### config.mk
export PLATFORM = asap7
export DESIGN_NAME = pulse_stretcher
export DESIGN_NICKNAME = d
export VERILOG_FILES = /design/src/rtl/pulse_pkg.sv /design/src/rtl/pulse_timer.sv /design/src/rtl/pulse_stretcher.sv
export SDC_FILE = /design/constraint.sdc
export NUM_CORES = 1
export LEC_CHECK = 0
export BUFFER_PORTS_ARGS = -buffer_cell BUFx2_ASAP7_75t_R
export CAP_MARGIN = 5
export CORE_AREA = 1 1 5.1 5.3
export CORNER = BC
export DETAILED_ROUTE_END_ITERATION = 6
export DIE_AREA = 0 0 6.1 6.3
export GPL_ROUTABILITY_DRIVEN = 0
export PLACE_DENSITY = 0.47
export SYNTH_ARGS = -nofsm -noshare
export SYNTH_HDL_FRONTEND = slang
export SYNTH_SLANG_ARGS = --single-unit
### constraint.sdc
# times in ps, capacitances in fF
create_clock -name clk -period 100 [get_ports clk]
set_input_delay 30 -clock clk [delete_from_list [all_inputs] [get_ports clk]]
set_output_delay 30 -clock clk [all_outputs]
set_load 5 [all_outputs]
### src/rtl/pulse_pkg.sv
// Shared types and helpers for the pulse stretcher: FSM state encoding and
// phase-counter width calculation.
package pulse_pkg;

  typedef enum logic [1:0] {
    IDLE = 2'd0,
    HIGH = 2'd1,
    GAP  = 2'd2
  } pulse_state_t;

  // Width of the shared HIGH/GAP down-counter; never narrower than one bit so
  // that WIDTH=GAP=1 still yields a legal vector.
  function automatic int cnt_width(input int width, input int gap);
    int m;
    m = (width > gap) ? width : gap;
    return (m <= 1) ? 1 : $clog2(m);
  endfunction

endpackage

### src/rtl/pulse_timer.sv
// Loadable down-counter shared by the HIGH and GAP phases; done is high when
// the count has reached zero, and the count then holds at zero.
module pulse_timer #(
  parameter int CW = 2
) (
  input  logic          clk,
  input  logic          reset,
  input  logic          load,
  input  logic [CW-1:0] load_val,
  output logic          done
);

  logic [CW-1:0] cnt_q;
  logic [CW-1:0] cnt_d;

  always_comb begin
    cnt_d = cnt_q;
    if (load) begin
      cnt_d = load_val;
    end else if (cnt_q != '0) begin
      cnt_d = cnt_q - 1'b1;
    end
  end

  always_ff @(posedge clk or posedge reset) begin
    if (reset) begin
      cnt_q <= '0;
    end else begin
      cnt_q <= cnt_d;
    end
  end

  assign done = (cnt_q == '0);

endmodule

### src/rtl/pulse_stretcher.sv
// Stretches single-cycle triggers into WIDTH-cycle pulses separated by at least
// GAP low cycles. Define PULSE_STRETCHER_QUEUE_EN to queue triggers that arrive
// while busy; otherwise such triggers are dropped and flagged in overflow.
//
// Handshake: none. `in` is a plain level sampled every rising edge; each cycle
// it is high counts as one trigger, with no back-pressure toward the source.
module pulse_stretcher import pulse_pkg::*; #(
  parameter int WIDTH  = 4,
  parameter int GAP    = 1,
  parameter int PEND_W = 4
) (
  input  logic              clk,
  input  logic              reset,
  input  logic              in,
  input  logic              clr_overflow,
  output logic              out,
  output logic              busy,
  output logic [PEND_W-1:0] pending,
  output logic              overflow,
  output pulse_state_t      dbg_state
);

  localparam int CW = cnt_width(WIDTH, GAP);
  localparam logic [CW-1:0] HIGH_LOAD = CW'(WIDTH - 1);
  localparam logic [CW-1:0] GAP_LOAD  = CW'(GAP - 1);

  pulse_state_t  state_q;
  pulse_state_t  state_d;
  logic          tmr_load;
  logic [CW-1:0] tmr_val;
  logic          tmr_done;
  logic          take_direct;
  logic          pend_nz;
  logic          extra;
  logic          drop;
  logic          out_q;
  logic          out_d;
  logic          ovf_q;
  logic          ovf_d;

  pulse_timer #(
    .CW(CW)
  ) u_timer (
    .clk      (clk),
    .reset    (reset),
    .load     (tmr_load),
    .load_val (tmr_val),
    .done     (tmr_done)
  );

  always_ff @(posedge clk or posedge reset) begin
    if (reset) begin
      state_q <= IDLE;
    end else begin
      state_q <= state_d;
    end
  end

  // A trigger in the last GAP cycle restarts HIGH directly and takes priority
  // over replaying a queued trigger, so the queue count is left untouched.
  always_comb begin
    state_d     = state_q;
    tmr_load    = 1'b0;
    tmr_val     = HIGH_LOAD;
    take_direct = 1'b0;
    case (state_q)
      IDLE: begin
        if (in) begin
          state_d     = HIGH;
          tmr_load    = 1'b1;
          take_direct = 1'b1;
        end
      end
      HIGH: begin
        if (tmr_done) begin
          state_d  = pulse_pkg::GAP;
          tmr_load = 1'b1;
          tmr_val  = GAP_LOAD;
        end
      end
      pulse_pkg::GAP: begin
        if (tmr_done) begin
          if (in) begin
            state_d     = HIGH;
            tmr_load    = 1'b1;
            take_direct = 1'b1;
          end else if (pend_nz) begin
            state_d  = HIGH;
            tmr_load = 1'b1;
          end else begin
            state_d = IDLE;
          end
        end
      end
      default: begin
        state_d = IDLE;
      end
    endcase
  end

  always_comb begin
    out_d = (state_d == HIGH);
    busy  = (state_q != IDLE);
  end

  assign extra = in && !take_direct;

`ifdef PULSE_STRETCHER_QUEUE_EN
  logic [PEND_W-1:0] pend_q;
  logic [PEND_W-1:0] pend_d;
  logic              deq;

  assign pend_nz = (pend_q != '0);
  assign deq     = (state_q == pulse_pkg::GAP) && tmr_done && !in && pend_nz;

  // extra and deq are exclusive: deq requires in=0.
  always_comb begin
    pend_d = pend_q;
    drop   = 1'b0;
    if (extra) begin
      if (&pend_q) begin
        drop = 1'b1;
      end else begin
        pend_d = pend_q + 1'b1;
      end
    end else if (deq) begin
      pend_d = pend_q - 1'b1;
    end
  end

  always_ff @(posedge clk or posedge reset) begin
    if (reset) begin
      pend_q <= '0;
    end else begin
      pend_q <= pend_d;
    end
  end

  assign pending = pend_q;
`else
  assign pend_nz = 1'b0;
  assign drop    = extra;
  assign pending = '0;
`endif

  // A drop in the same cycle as a clear keeps the flag set.
  always_comb begin
    ovf_d = ovf_q;
    if (drop) begin
      ovf_d = 1'b1;
    end else if (clr_overflow) begin
      ovf_d = 1'b0;
    end
  end

  always_ff @(posedge clk or posedge reset) begin
    if (reset) begin
      out_q <= 1'b0;
      ovf_q <= 1'b0;
    end else begin
      out_q <= out_d;
      ovf_q <= ovf_d;
    end
  end

  assign out       = out_q;
  assign overflow  = ovf_q;
  assign dbg_state = state_q;

`ifndef SYNTHESIS
  a_out_in_high : assert property (@(posedge clk) disable iff (reset)
    out_q == (state_q == HIGH));
  a_pend_only_busy : assert property (@(posedge clk) disable iff (reset)
    (pending != '0) |-> (state_q != IDLE));
`endif

endmodule

Word-level counts from Yosys, hierarchy flattened
Cells that the tools add are included.
Cells by class
  add/subtract/negate cells: 1
  reduce and logical (&&, ||, !) cells: 8
  muxes and demuxes: 16
  eq/ne operators: 3
Operator list (number)
  2-bit 2-to-1 mux: 7
  2-bit nonzero test: 4
  1-bit 2-to-1 mux: 6
  2-bit case mux with 3 select lines: 1
  2-bit by 1-bit equality test with 1-bit output, second input constant: 2
  2-bit logical NOT: 2
  1-bit case mux with 3 select lines: 1
  2-bit equality test, second input constant: 1
  1-bit case mux with 2 select lines: 1
  2-bit by 1-bit subtractor with 2-bit output, second input constant: 1
  1-bit logical AND: 1
  1-bit logical NOT: 1
Word-level totals
  register bits: 6

Logic depth before layout (Yosys ltp)
Gate-level depths: netlist of run 1.
  word-level depth: 6
  gate-level depth with buffers: 3

Hierarchy
From an unflattened synthesis of run 1, not the netlist that was laid out.
Second synthesis, totals
  cell total of the unflattened synthesis: 39
  area total of the unflattened synthesis: 4.841 um^2
Modules (own cells, without submodules)
  pulse_stretcher: sequential area each 1.137 um^2, cells each 28, times used 1, area each 3.178 um^2
  pulse_timer: sequential area each 0.758 um^2, cells each 11, times used 1, area each 1.662 um^2

Least setup slack after synthesis of run 1
OpenSTA, ideal clock, no wires.
  path type: register -> output
  from: register state_q[0] (netlist: dbg_state[0])
  to: output port dbg_state[0]
  arrival time: 91.5 ps
  path buffers: 2
  data required time: 70.0 ps
  stages on the path, launching flop included: 4
  slack: -21.5 ps
  cell sequence: DFFASRHQNx1 BUFx6f INVx2 BUFx2
RTL lines
  start, declared: RTL line pulse_stretcher.sv:27  | pulse_state_t state_q;
  start signal, assigned: RTL line pulse_stretcher.sv:55  | state_q <= state_d;
  end, declared: RTL line pulse_stretcher.sv:20  | output pulse_state_t dbg_state
No word-level cell between the ends.

Worst setup path after layout of run 1
  from: register state_q[0] (netlist: dbg_state[0])
  to: output port busy
On the way
  longest elaborated chain between the ends: 1
RTL lines
  2-bit nonzero test: RTL line pulse_stretcher.sv:103  | busy = (state_q != IDLE);
  end, declared: RTL line pulse_stretcher.sv:17  | output logic busy,
Every way passes these cells.

==> impl_summary.md, run 1 <==
Timing
Measured against its own limit, the worst slew margin works out to 0.8811. Setup repair after global routing could not meet its margin everywhere. The post-route minimum period is 139.9 ps. In the post-route analysis, the smallest setup slack over all paths is -39.89 ps. The sum of negative setup slack is -316.0 ps. In the finished design, the share of the clock period the worst path needs comes to 1.399. Between clock sinks in the finished design, the worst skew comes to 1.705 ps. For the pin with the worst max-slew slack, the measured transition is 38.06 ps. The final number of hold-violating endpoints is 0. Setup violations remaining at the end of the flow were counted as 10. The maximum frequency from static timing analysis is 7148 MHz. The final count of pins violating max slew was 0.

Routing
Summed over all nets, wire length on M4 after detailed routing comes to 11 microns. The detailed-route DRC error count is 0. The post-route antenna net violation count is 0.

The wire length per cell is 0.8452 microns. In the routed layout, each cell is associated on average with a via count of 3.821. The first detailed-routing pass ran for 2 iterations.

The M2 wire length is 25 microns. The via count is 321. The wire length reported by the detailed router is 71 microns. The highest routing layer actually used is M5.

The initial DRC count is 1. The routed design uses 29 microns of M3 wire.

GRT
The first global-routing pass estimated 117 microns of wire. The overall routing resource usage is 0.02601. Entering global routing, the biggest net connects 8 pins. The number of global-route vias before repair is 299.

The total overflow left after global routing is 0.

Setup path
The critical path contains buffers and inverters numbering 2 combined. The capturing element type of the critical path is a primary output. The largest single stage delay on the critical path is 42 ps.

The worst setup path is launched from a flip-flop. The critical path goes through BUFx6f > NAND2x2 > BUFx6f. The arrival time at the worst endpoint is 110 ps. The type of the worst setup path is reg2out. The critical path's slowest cell is DFFASRHQNx1_ASAP7_75t_R. The worst path required time is 70 ps. Among cell families on the critical path, the largest total delay comes from flip-flops. By instance count, the cell type seen most on the critical path is BUFx6f_ASAP7_75t_R. The top fanout value on the critical path is 3.

Run status
The flow ran to the end, but the final reports show violations. The final reports fail on negative setup slack.

Die
The x dimension of the die is 6.100 microns. After floorplanning, the core was sized to cover 16.40 sq um. The initial cell density of the core is 0.2533. In this run the count of I/O pins placed on the die edge is 13.

The area of the die is 38.43 sq um. Row generation in the floorplan step produced 15 rows. Measured along the y axis, the die boundary spans 6.300 microns.

Synthesis
DFFASRHQNx1_ASAP7_75t_R takes more of the synthesized area than any other cell. For this run, asynchronously set or reset flops after synthesis account for 1.000. Counting flops and latches in the post-synthesis netlist gives 5. The synthesized netlist occupies a cell area of 4.155 sq um.

The portion of the post-synthesis area used by sequential elements is 0.4561. Yosys attributes the largest share of cell area to DFFASRHQNx1_ASAP7_75t_R (46%), BUFx2_ASAP7_75t_R (8.8%), AO21x1_ASAP7_75t_R (8.4%). The share of synthesized area in the top cell type comes to 0.4561. The mean area per synthesized cell is 0.1259 sq um.

The number of distinct library cells after synthesis is 17. The most used flip-flop cell after synthesis is DFFASRHQNx1_ASAP7_75t_R. The total of warnings raised by yosys is 1. Synthesis produced a netlist whose cell count is 33. In the synthesized netlist, the cells that appear most often are BUFx2_ASAP7_75t_R (5), DFFASRHQNx1_ASAP7_75t_R (5), INVx1_ASAP7_75t_R (5).

Placement
Before CTS, the worst setup slack after placement is -18.42 ps. The instance area at placement is 5.745 sq um. The number of placed instances, taps included, is 75. Port buffering added 8 buffers. The sum of net half-perimeters after detailed placement is 57.90 microns.

CTS
The clock tree from TritonCTS is built. For the worst-skew pair, the clock arrives at the later sink with an insertion delay of 27 ps. CTS built an H-tree with a depth of 1. TritonCTS created 3 clock buffers. In this run the clock root is driven by a BUFx2_ASAP7_75t_R. CTS saw 5 sinks. In this run, post-CTS hold repair placed 0 buffers. The buffer depth of the longest clock path is 2. The clock-pin slew on the worst setup and hold paths is 10 ps.

Finish
Relative to the synthesized area, the layout overhead comes to 69.84%. For this run, the post-layout net count is 59. The antenna diode instance count is 0. The share of post-route cells with drive strength above 1 is 0.5000.

The final standard cell count with taps included and fillers excluded is 84. The finished cells cover 7.057 sq um.

Power and ir drop
Power spread over the standard cell area amounts to 104200 mW/mm^2. The maximum ir drop on the vdd rail is 17.04 mV. The leakage power figure is 3.453 nW.

The post-layout total power is 0.7356 mW.

Flow run
The tool flagged a number of max-cap violations equal to 0.

Hold path
The worst hold path class is in2async.
==> through the flow <==
stage	hold WS [ps]	utilization
after global routing	6.293	0.4302
final	5.919	0.4302
after CTS	6.236	0.4196
after global placement	38.01	0.3502
after detailed placement	38.45	0.3502
after floorplan	25.55	-
==> where the power goes <==
part,internal (mW),leakage [nW],switching (mW)
Combinational,0.240,2.52,0.192
Clock,0.107,0.359,0.0341
Sequential,0.125,0.575,0.0380
Total,0.472,3.45,0.264
==> cell families (layout without fill, tap and decap cells) <==
group           Yosys count  count (layout)  share of synthesized area
buf+inv                  13              27                     0.2035
compound gates            8               8                     0.2000
flops                     5               5                     0.4561
simple gates              5               5                     0.1193
other cells               2               9                    0.02105
==> repair_timing <==
action | 4_1_cts | 5_1_grt
cloned | 0 | 0
resized for setup | 16 | 2
setup buffers | 3 | 3
pin swaps | 2 | 1
endpoints found under the setup margin | 10 | 10
==> sequential cells by signal, indices dropped and copies added, names as in the netlist <==
signal	count
overflow	1
u_timer.cnt_q	2
dbg_state	2
==> layout make-up <==
| class | instances | area (sq um) |
|---|---|---|
| sequential | 5 | 1.895 |
| fill | 88 | 9.346 |
| multi-input combinational | 13 | 1.385 |
| timing repair buffer | 16 | 1.706 |
| tap | 30 | 0.8748 |
| clock buffer | 4 | 0.4520 |
| inverter | 7 | 0.3499 |
| tie | 9 | 0.3937 |
==> layout by cell type (no fill, tap or decap), types with 2 or more instances in the layout <==
master	n
BUFx3_ASAP7_75t_R	7
BUFx2_ASAP7_75t_R	6
BUFx6f_ASAP7_75t_R	6
INVx1_ASAP7_75t_R	5
DFFASRHQNx1_ASAP7_75t_R	5
TIEHIx1_ASAP7_75t_R	5
AO21x1_ASAP7_75t_R	4
TIELOx1_ASAP7_75t_R	4
NAND2x2_ASAP7_75t_R	2
==> routing by layer <==
layer / vias up / track usage
M7: - / 0
M6: 0 / 0
M5: 0 / 0.02176
M4: 8 / 0.02408
M3: 23 / 0.03662
M2: 160 / 0.05062
M1: 130 / -
==> worst paths after layout <==
path,from,end,slack [ps],depth (start not counted)
setup / recovery,dbg_state[0],busy,-40,3
hold reg to reg,u_timer.cnt_q[0],u_timer.cnt_q[1],56,2
max in group asynchronous,reset,overflow,83,2
hold / removal,reset,dbg_state[0],6,2
setup reg to reg,dbg_state[1],overflow,-33,4
min in group clk,clr_overflow,overflow,10,2
No activity file was read; power rests on OpenSTA's default activity.
==> run 2, diff against run 1 <==
--- a/config.mk
+++ b/config.mk
@@ -12,7 +12,7 @@
 export DETAILED_ROUTE_END_ITERATION = 6
 export DIE_AREA = 0 0 6.1 6.3
 export GPL_ROUTABILITY_DRIVEN = 0
-export PLACE_DENSITY = 0.47
+export HOLD_SLACK_MARGIN = 6.0
 export SYNTH_ARGS = -nofsm -noshare
 export SYNTH_HDL_FRONTEND = slang
 export SYNTH_SLANG_ARGS = --single-unit
==> impl_summary.md, run 2 (synthesized netlist as in run 1, its figures left out) <==
Die
The total I/O pin count was 13 (unchanged). The area of the die is 38.43 sq um (unchanged). The x dimension of the die is 6.100 microns (unchanged). The area of the placeable core is 16.40 sq um (unchanged). The die boundary height was 6.300 microns (unchanged). The initial cell density of the core is 0.2533 (unchanged). The standard-cell row count is 15 (unchanged).

Power and ir drop
The leakage power figure was 3.299 nW (was 3.453 nW). The maximum ir drop on the vdd rail is 13.56 mV (was 17.04 mV). The power per cell area was 99010 mW/mm^2 (was 104200 mW/mm^2).

Setup path
The capturing element type of the critical path is a primary output (unchanged). The arrival time at the worst endpoint was 109 ps (was 110 ps). The number of buffers and inverters on the critical path is 2 (unchanged). The stage delay of the slowest cell on the critical path is 41 ps (was 42 ps). The library cell appearing most often on the critical path is BUFx6f_ASAP7_75t_R (unchanged).

The family of cells with the greatest summed delay on the critical path is flip-flops (unchanged). The worst path required time was 70 ps (about the same). The top fanout value on the critical path is 3 (unchanged). Chain of cells forming the critical path: BUFx6f > NAND2x2 > BUFx6f (unchanged). The critical path launch point type was a flip-flop (unchanged). The type of the worst setup path is reg2out (unchanged). The critical path's slowest cell is DFFASRHQNx1_ASAP7_75t_R (unchanged).

Placement
The sum of net half-perimeters after detailed placement is 59.90 microns (was 57.90 microns). The total placed cells including tap cells came to 75 (unchanged). The instance area at placement is 5.745 sq um (unchanged). The count of port buffers added during placement came to 8 (unchanged).

GRT
The global-route wire length before repair is 147 microns (was 117 microns). The maximum number of pins on one net before global-route repair was 6 (was 8). The number of global-route vias before repair is 356 (was 299).

The overall overflow remaining after global route was 0 (unchanged). The overall routing resource usage is 0.03273 (was 0.02601).

Timing
The post-route minimum period is 139.1 ps (was 139.9 ps). The setup skew after layout came to 0.9253 ps (was 1.705 ps). The final number of hold-violating endpoints is 0 (unchanged). The setup-violating endpoint count in the final report was 10 (unchanged). The final count of pins violating max slew is 0 (unchanged). The worst path setup slack after routing is -39.07 ps (was -39.89 ps). The sum of negative setup slack is -321.2 ps (was -316.0 ps). The maximum frequency from static timing analysis came to 7191 MHz (was 7148 MHz).

The worst-case headroom to the max-slew limit is 0.8782 (was 0.8811). RSZ-0062 raised after global routing: yes (unchanged). The slew of the pin with the lowest slew margin was 38.96 ps (was 38.06 ps). The portion of the clock cycle consumed by the worst path in the final layout was 1.391 (was 1.399).

Routing
The average via count per standard cell is 3.726 (was 3.821). The via count is 313 (was 321). The detailed-route DRC error count is 0 (unchanged).

The post-route antenna net violation count is 0 (unchanged). The initial DRC count is 0 (was 1). The wire length reported by the detailed router is 82 microns (was 71 microns). The wire length per cell came to 0.9762 microns (was 0.8452 microns). The number of iterations in the first detailed-routing pass is 1 (was 2).

Finish
The share of post-route cells with drive strength above 1 is 0.5000 (unchanged). Commonest non-fill, non-tap cells in the layout: BUFx2_ASAP7_75t_R (7), BUFx3_ASAP7_75t_R (7), BUFx6f_ASAP7_75t_R (6) (was BUFx3_ASAP7_75t_R (7), BUFx2_ASAP7_75t_R (6), BUFx6f_ASAP7_75t_R (6)). The post-synthesis to final-layout area growth is 65.98% (was 69.84%). The footprint of the flip-flops and latches is 1.895 sq um (unchanged). The layout net count is 59 (unchanged). The final non-filler cell area is 6.896 sq um (was 7.057 sq um). The number of fill cells is 96 (was 88).

The utilization of the core after routing is 0.4204 (was 0.4302). The final standard cell count with taps included and fillers excluded was 84 (unchanged). The antenna diode instance count came to 0 (unchanged). The area of the multi-input gates is 1.385 sq um (unchanged).

CTS
The hold buffer count at cts is 0 (unchanged). The clock latency reported for the late side of the worst-skew pair is 26 ps (was 27 ps). The clock tree from TritonCTS is built (unchanged). The number of clock buffers inserted by TritonCTS is 3 (unchanged). The sink count of the clock tree is 5 (unchanged).

The maximum level of the CTS H-tree is 1 (unchanged). The buffer depth of the longest clock path came to 2 (unchanged). The clock-pin slew on the worst setup and hold paths is 9 ps (was 10 ps).

The root buffer cell is BUFx2_ASAP7_75t_R (unchanged).

Run status
Outcome: finished with violations (unchanged). Violations in the final reports: negative setup slack (unchanged).

Hold path
The worst hold path class is in2async (unchanged).

Flow run
The total of max-cap violations is 0 (unchanged).
## run 2: cell type report
cell class / instances / area share
sequential: 5 / 0.2748
timing repair buffer: 16 / 0.2474
multi-input combinational: 13 / 0.2008
tap: 30 / 0.1268
tie: 9 / 0.05708
inverter: 7 / 0.05074
clock buffer: 4 / 0.04228
## run 2: final timing paths
path | from | end | slack [ps] | cells after the start
worst max-delay path | dbg_state[0] | busy | -39 | 3
worst min-delay path | reset | dbg_state[1] | 8 | 2
worst max register to register | dbg_state[0] | dbg_state[0] | -33 | 5
worst min register to register | overflow | overflow | 49 | 2
max in group asynchronous | reset | u_timer.cnt_q[1] | 82 | 2
min in group clk | clr_overflow | overflow | 10 | 2
## run 2: worst reg2reg max path, stage delays in order, from the launching register on
cell	delay [ps]
DFFASRHQNx1_ASAP7_75t_R	41
BUFx6f_ASAP7_75t_R	17
BUFx3_ASAP7_75t_R	15
BUFx6f_ASAP7_75t_R	13
OR2x2_ASAP7_75t_R	16
OA211x2_ASAP7_75t_R	26
## run 2: power by group
| group | switching (mW) | total (mW) | internal [mW] | leakage (nW) |
|---|---|---|---|---|
| logic | 0.197 | 0.438 | 0.241 | 2.55 |
| registers | 0.0367 | 0.162 | 0.125 | 0.575 |
| clock network | 0.0306 | 0.0830 | 0.0523 | 0.174 |
## run 2: per-stage QoR
| step | setup WS (ps) | hold WS (ps) | power (mW) |
|---|---|---|---|
| after floorplan | -14.30 | 25.55 | 0.4196 |
| after global placement | -17.74 | 37.87 | 0.4744 |
| after detailed placement | -18.31 | 37.87 | 0.4756 |
| final | -39.07 | 7.788 | 0.6828 |
| after global routing | -43.41 | 7.953 | 0.7088 |
| after CTS | -40.60 | 8.098 | 0.6649 |
## run 2: per-layer routing
layer / global-route usage / routed length, microns / up-vias
M1: - / - / 130
M2: 0.05864 / 29 / 158
M3: 0.05533 / 36 / 16
M4: 0.02752 / 10 / 9
M5: 0.02285 / 6 / 0
M6: 0 / 0 / 0
M7: 0 / 0 / -
## run 2: what timing repair did
| action | in CTS | in global routing |
|---|---|---|
| pin swaps | 1 | 1 |
| setup buffers | 5 | 0 |
| endpoints found under the hold margin | 0 | 0 |
| gates resized for setup | 12 | 3 |
| endpoints found under the setup margin | 10 | 10 |
| cloned | 0 | 0 |
==> run 3, diff against run 2 <==
--- a/config.mk
+++ b/config.mk
@@ -5,12 +5,13 @@
 export SDC_FILE = /design/constraint.sdc
 export NUM_CORES = 1
 export LEC_CHECK = 0
+export ABC_AREA = 1
 export BUFFER_PORTS_ARGS = -buffer_cell BUFx2_ASAP7_75t_R
 export CAP_MARGIN = 5
-export CORE_AREA = 1 1 5.1 5.3
+export CORE_AREA = 1 1 5.2 5.4
 export CORNER = BC
 export DETAILED_ROUTE_END_ITERATION = 6
-export DIE_AREA = 0 0 6.1 6.3
+export DIE_AREA = 0 0 6.2 6.4
 export GPL_ROUTABILITY_DRIVEN = 0
 export HOLD_SLACK_MARGIN = 6.0
 export SYNTH_ARGS = -nofsm -noshare
==> impl_summary.md, run 3 <==
Die
The initial cell density of the core came to 0.2573 (was 0.2533). The standard-cell row count is 16 (was 15). The x dimension of the die is 6.200 microns (was 6.100 microns).

The total I/O pin count was 13 (unchanged). The area of the die came to 39.68 sq um (was 38.43 sq um). The die boundary height came to 6.400 microns (was 6.300 microns). The area of the placeable core is 17.96 sq um (was 16.40 sq um).

Synthesis
The gate count after technology mapping is 35 (was 33). The number of distinct library cells after synthesis came to 16 (was 17). The synthesized cell area was 4.622 sq um (was 4.155 sq um).

The portion of the post-synthesis area used by sequential elements is 0.4101 (was 0.4561). The total of warnings raised by yosys is 1 (unchanged). The most numerous cell in the Yosys netlist is INVx1_ASAP7_75t_R.

The post-synthesis cell type with the largest combined area is DFFASRHQNx1_ASAP7_75t_R (unchanged). The async set or reset register ratio after synthesis was 1.000 (unchanged). The number of register bits inferred by synthesis came to 5 (unchanged). Most numerous cell types in the synthesized netlist: INVx1_ASAP7_75t_R (7), BUFx2_ASAP7_75t_R (5), DFFASRHQNx1_ASAP7_75t_R (5) (was BUFx2_ASAP7_75t_R (5), DFFASRHQNx1_ASAP7_75t_R (5), INVx1_ASAP7_75t_R (5)).

The mean area per synthesized cell is 0.1321 sq um (was 0.1259 sq um). Ranking of synthesized cells by area: DFFASRHQNx1_ASAP7_75t_R (41%), NOR2x2_ASAP7_75t_R (9.5%), BUFx2_ASAP7_75t_R (7.9%) (was DFFASRHQNx1_ASAP7_75t_R (46%), BUFx2_ASAP7_75t_R (8.8%), AO21x1_ASAP7_75t_R (8.4%)). The most used flip-flop cell after synthesis is DFFASRHQNx1_ASAP7_75t_R (unchanged). The area share of the largest cell type after synthesis came to 0.4101 (was 0.4561).

Setup path
The worst flop-to-flop path startpoint was dbg_state[1] (was dbg_state[0]). The startpoint of the worst setup timing path is dbg_state[1] (was dbg_state[0]). The capturing element type of the critical path is a primary output (unchanged). The type of the worst setup path is reg2out (unchanged).

The arrival time at the worst endpoint is 110 ps (was 109 ps). The cell count of the worst reg-to-reg path is 7 (was 5). The setup slack on the worst flop-to-flop path is -36 ps (was -33 ps). The top fanout value on the critical path was 2 (was 3).

The critical path launch point type was a flip-flop (unchanged). The worst path required time is 70 ps (about the same). The endpoint of the worst-slack reg-to-reg timing path was u_timer.cnt_q[0] (was dbg_state[0]).

CTS
The root buffer cell is BUFx2_ASAP7_75t_R (unchanged). The buffer depth of the longest clock path is 2 (unchanged). The sink count of the clock tree is 5 (unchanged). The hold buffer count at cts is 0 (unchanged).

The clock-pin slew on the worst setup and hold paths was 9 ps (about the same). The clock tree from TritonCTS is built (unchanged). The maximum level of the CTS H-tree is 1 (unchanged). The number of clock buffers inserted by TritonCTS was 3 (unchanged). The clock latency reported for the late side of the worst-skew pair came to 26 ps (about the same).

Finish
The area of the multi-input gates is 1.793 sq um (was 1.385 sq um). The share of post-route cells with drive strength above 1 is 0.5091 (was 0.5000). Commonest non-fill, non-tap cells in the layout: BUFx2_ASAP7_75t_R (7), INVx1_ASAP7_75t_R (6), BUFx3_ASAP7_75t_R (6), BUFx6f_ASAP7_75t_R (6) (was BUFx2_ASAP7_75t_R (7), BUFx3_ASAP7_75t_R (7), BUFx6f_ASAP7_75t_R (6)). The number of fill cells was 112 (was 96). The layout net count is 60 (was 59). The antenna diode instance count is 0 (unchanged). The post-synthesis to final-layout area growth was 58.99% (was 65.98%). The footprint of the flip-flops and latches is 1.895 sq um (unchanged). The library cell used most frequently in the layout, excluding fill and tap cells, is BUFx2_ASAP7_75t_R.

GRT
The overall overflow remaining after global route is 0 (unchanged). The global-route wire length before repair was 132 microns (was 147 microns). The maximum number of pins on one net before global-route repair is 6 (unchanged). The overall routing resource usage is 0.02935 (was 0.03273). The number of global-route vias before repair is 333 (was 356).

Placement
The count of port buffers added during placement is 8 (unchanged). The worst slack at placement was -22.09 ps (was -18.31 ps). The sum of net half-perimeters after detailed placement is 61.90 microns (was 59.90 microns).

Timing
The slew of the pin with the lowest slew margin was 31.05 ps (was 38.96 ps). RSZ-0062 raised after global routing: yes (unchanged). The final number of hold-violating endpoints was 0 (unchanged).

The post-route minimum period is 139.8 ps (was 139.1 ps). The final count of pins violating max slew came to 0 (unchanged). The worst path setup slack after routing is -39.81 ps (was -39.07 ps).

The worst-case headroom to the max-slew limit came to 0.9030 (was 0.8782). The portion of the clock cycle consumed by the worst path in the final layout is 1.398 (was 1.391). The setup skew after layout is 1.132 ps (was 0.9253 ps).

The setup-violating endpoint count in the final report is 10 (unchanged). The maximum frequency from static timing analysis was 7152 MHz (was 7191 MHz).

Power and ir drop
The post-layout total power is 0.6628 mW (was 0.6828 mW). The maximum ir drop on the vdd rail was 19.00 mV (was 13.56 mV). The power per cell area is 90200 mW/mm^2 (was 99010 mW/mm^2).

The leakage power figure was 3.544 nW (was 3.299 nW).

Routing
The sum of M4 wire segment lengths after detailed routing is 11 microns (was 10 microns). The post-route antenna net violation count is 0 (unchanged). The initial DRC count came to 0 (unchanged).

The wire length per cell is 0.8736 microns (was 0.9762 microns). The number of iterations in the first detailed-routing pass was 1 (unchanged). The detailed-route DRC error count is 0 (unchanged). The routed length on M3 is 32 microns (was 36 microns). The average via count per standard cell was 3.793 (was 3.726).

The M2 wire length is 27 microns (was 29 microns). The wire length reported by the detailed router is 76 microns (was 82 microns). The via count is 330 (was 313).

Hold path
The worst hold path class is in2async (unchanged).

Run status
Violations in the final reports: negative setup slack (unchanged). Outcome: finished with violations (unchanged).

Flow run
The total of max-cap violations is 0 (unchanged).
## run 3: layout make-up
cell class,instances,share of cell area
timing repair buffer,15,0.2202
multi-input combinational,14,0.2440
inverter,8,0.05754
sequential,5,0.2579
tie,9,0.05357
tap,32,0.1270
clock buffer,4,0.03968
## run 3: logic make-up (layout without fill, tap and decap cells)
kind of cell | count (synthesis) | in the layout | synth area share
simple gates | 7 | 7 | 0.1830
buf+inv | 14 | 27 | 0.1956
compound gates | 7 | 7 | 0.1924
flops | 5 | 5 | 0.4101
other cells | 2 | 9 | 0.01893
## run 3: how the worst max path moves through the flow
stage               slack (ps)  cells after the start               end
global route               -43                      3      dbg_state[1]
detailed placement         -22                      4  u_timer.cnt_q[0]
finish                     -40                      3      dbg_state[1]
floorplan                  -24                      5  u_timer.cnt_q[0]
global placement           -21                      4  u_timer.cnt_q[0]
CTS                        -41                      2              busy
## run 3: critical path: stages, from the launching register on
cell                     delay [ps]
DFFASRHQNx1_ASAP7_75t_R          44
BUFx3_ASAP7_75t_R                20
INVx4_ASAP7_75t_R                 6
BUFx6f_ASAP7_75t_R               13
## run 3: where the power goes
part | switching (mW) | internal [mW] | leakage, nW
sequential | 0.0289 | 0.120 | 0.579
combinational | 0.226 | 0.204 | 2.79
clock | 0.0312 | 0.0524 | 0.174
## run 3: stage by stage
| step | std cells | hold WS, ps | area (sq um) | util | TNS, ps |
|---|---|---|---|---|---|
| after global routing | 87 | 7.805 | 7.348 | 0.4091 | -358.3 |
| after CTS | 86 | 7.434 | 7.203 | 0.4010 | -308.4 |
| after global placement | 79 | 37.31 | 6.269 | 0.3490 | -140.8 |
| after detailed placement | 79 | 37.68 | 6.269 | 0.3490 | -150.6 |
| final | 87 | 6.972 | 7.348 | 0.4091 | -323.6 |
| after floorplan | 42 | 24.89 | 4.943 | - | -104.9 |
## run 3: layer usage
layer,vias to the layer above,part of all wire,global-route usage
M7,-,0,0
M6,0,0,0
M4,8,0.14,0.02157
M1,129,-,-
M5,0,0.066,0.02592
M2,172,0.36,0.05052
M3,21,0.42,0.04976
## run 3: what timing repair did
item	in CTS	in global routing
setup buffers	3	1
pin swaps	4	1
setup endpoints to repair	10	10
resized for setup	15	1
cloned	0	0
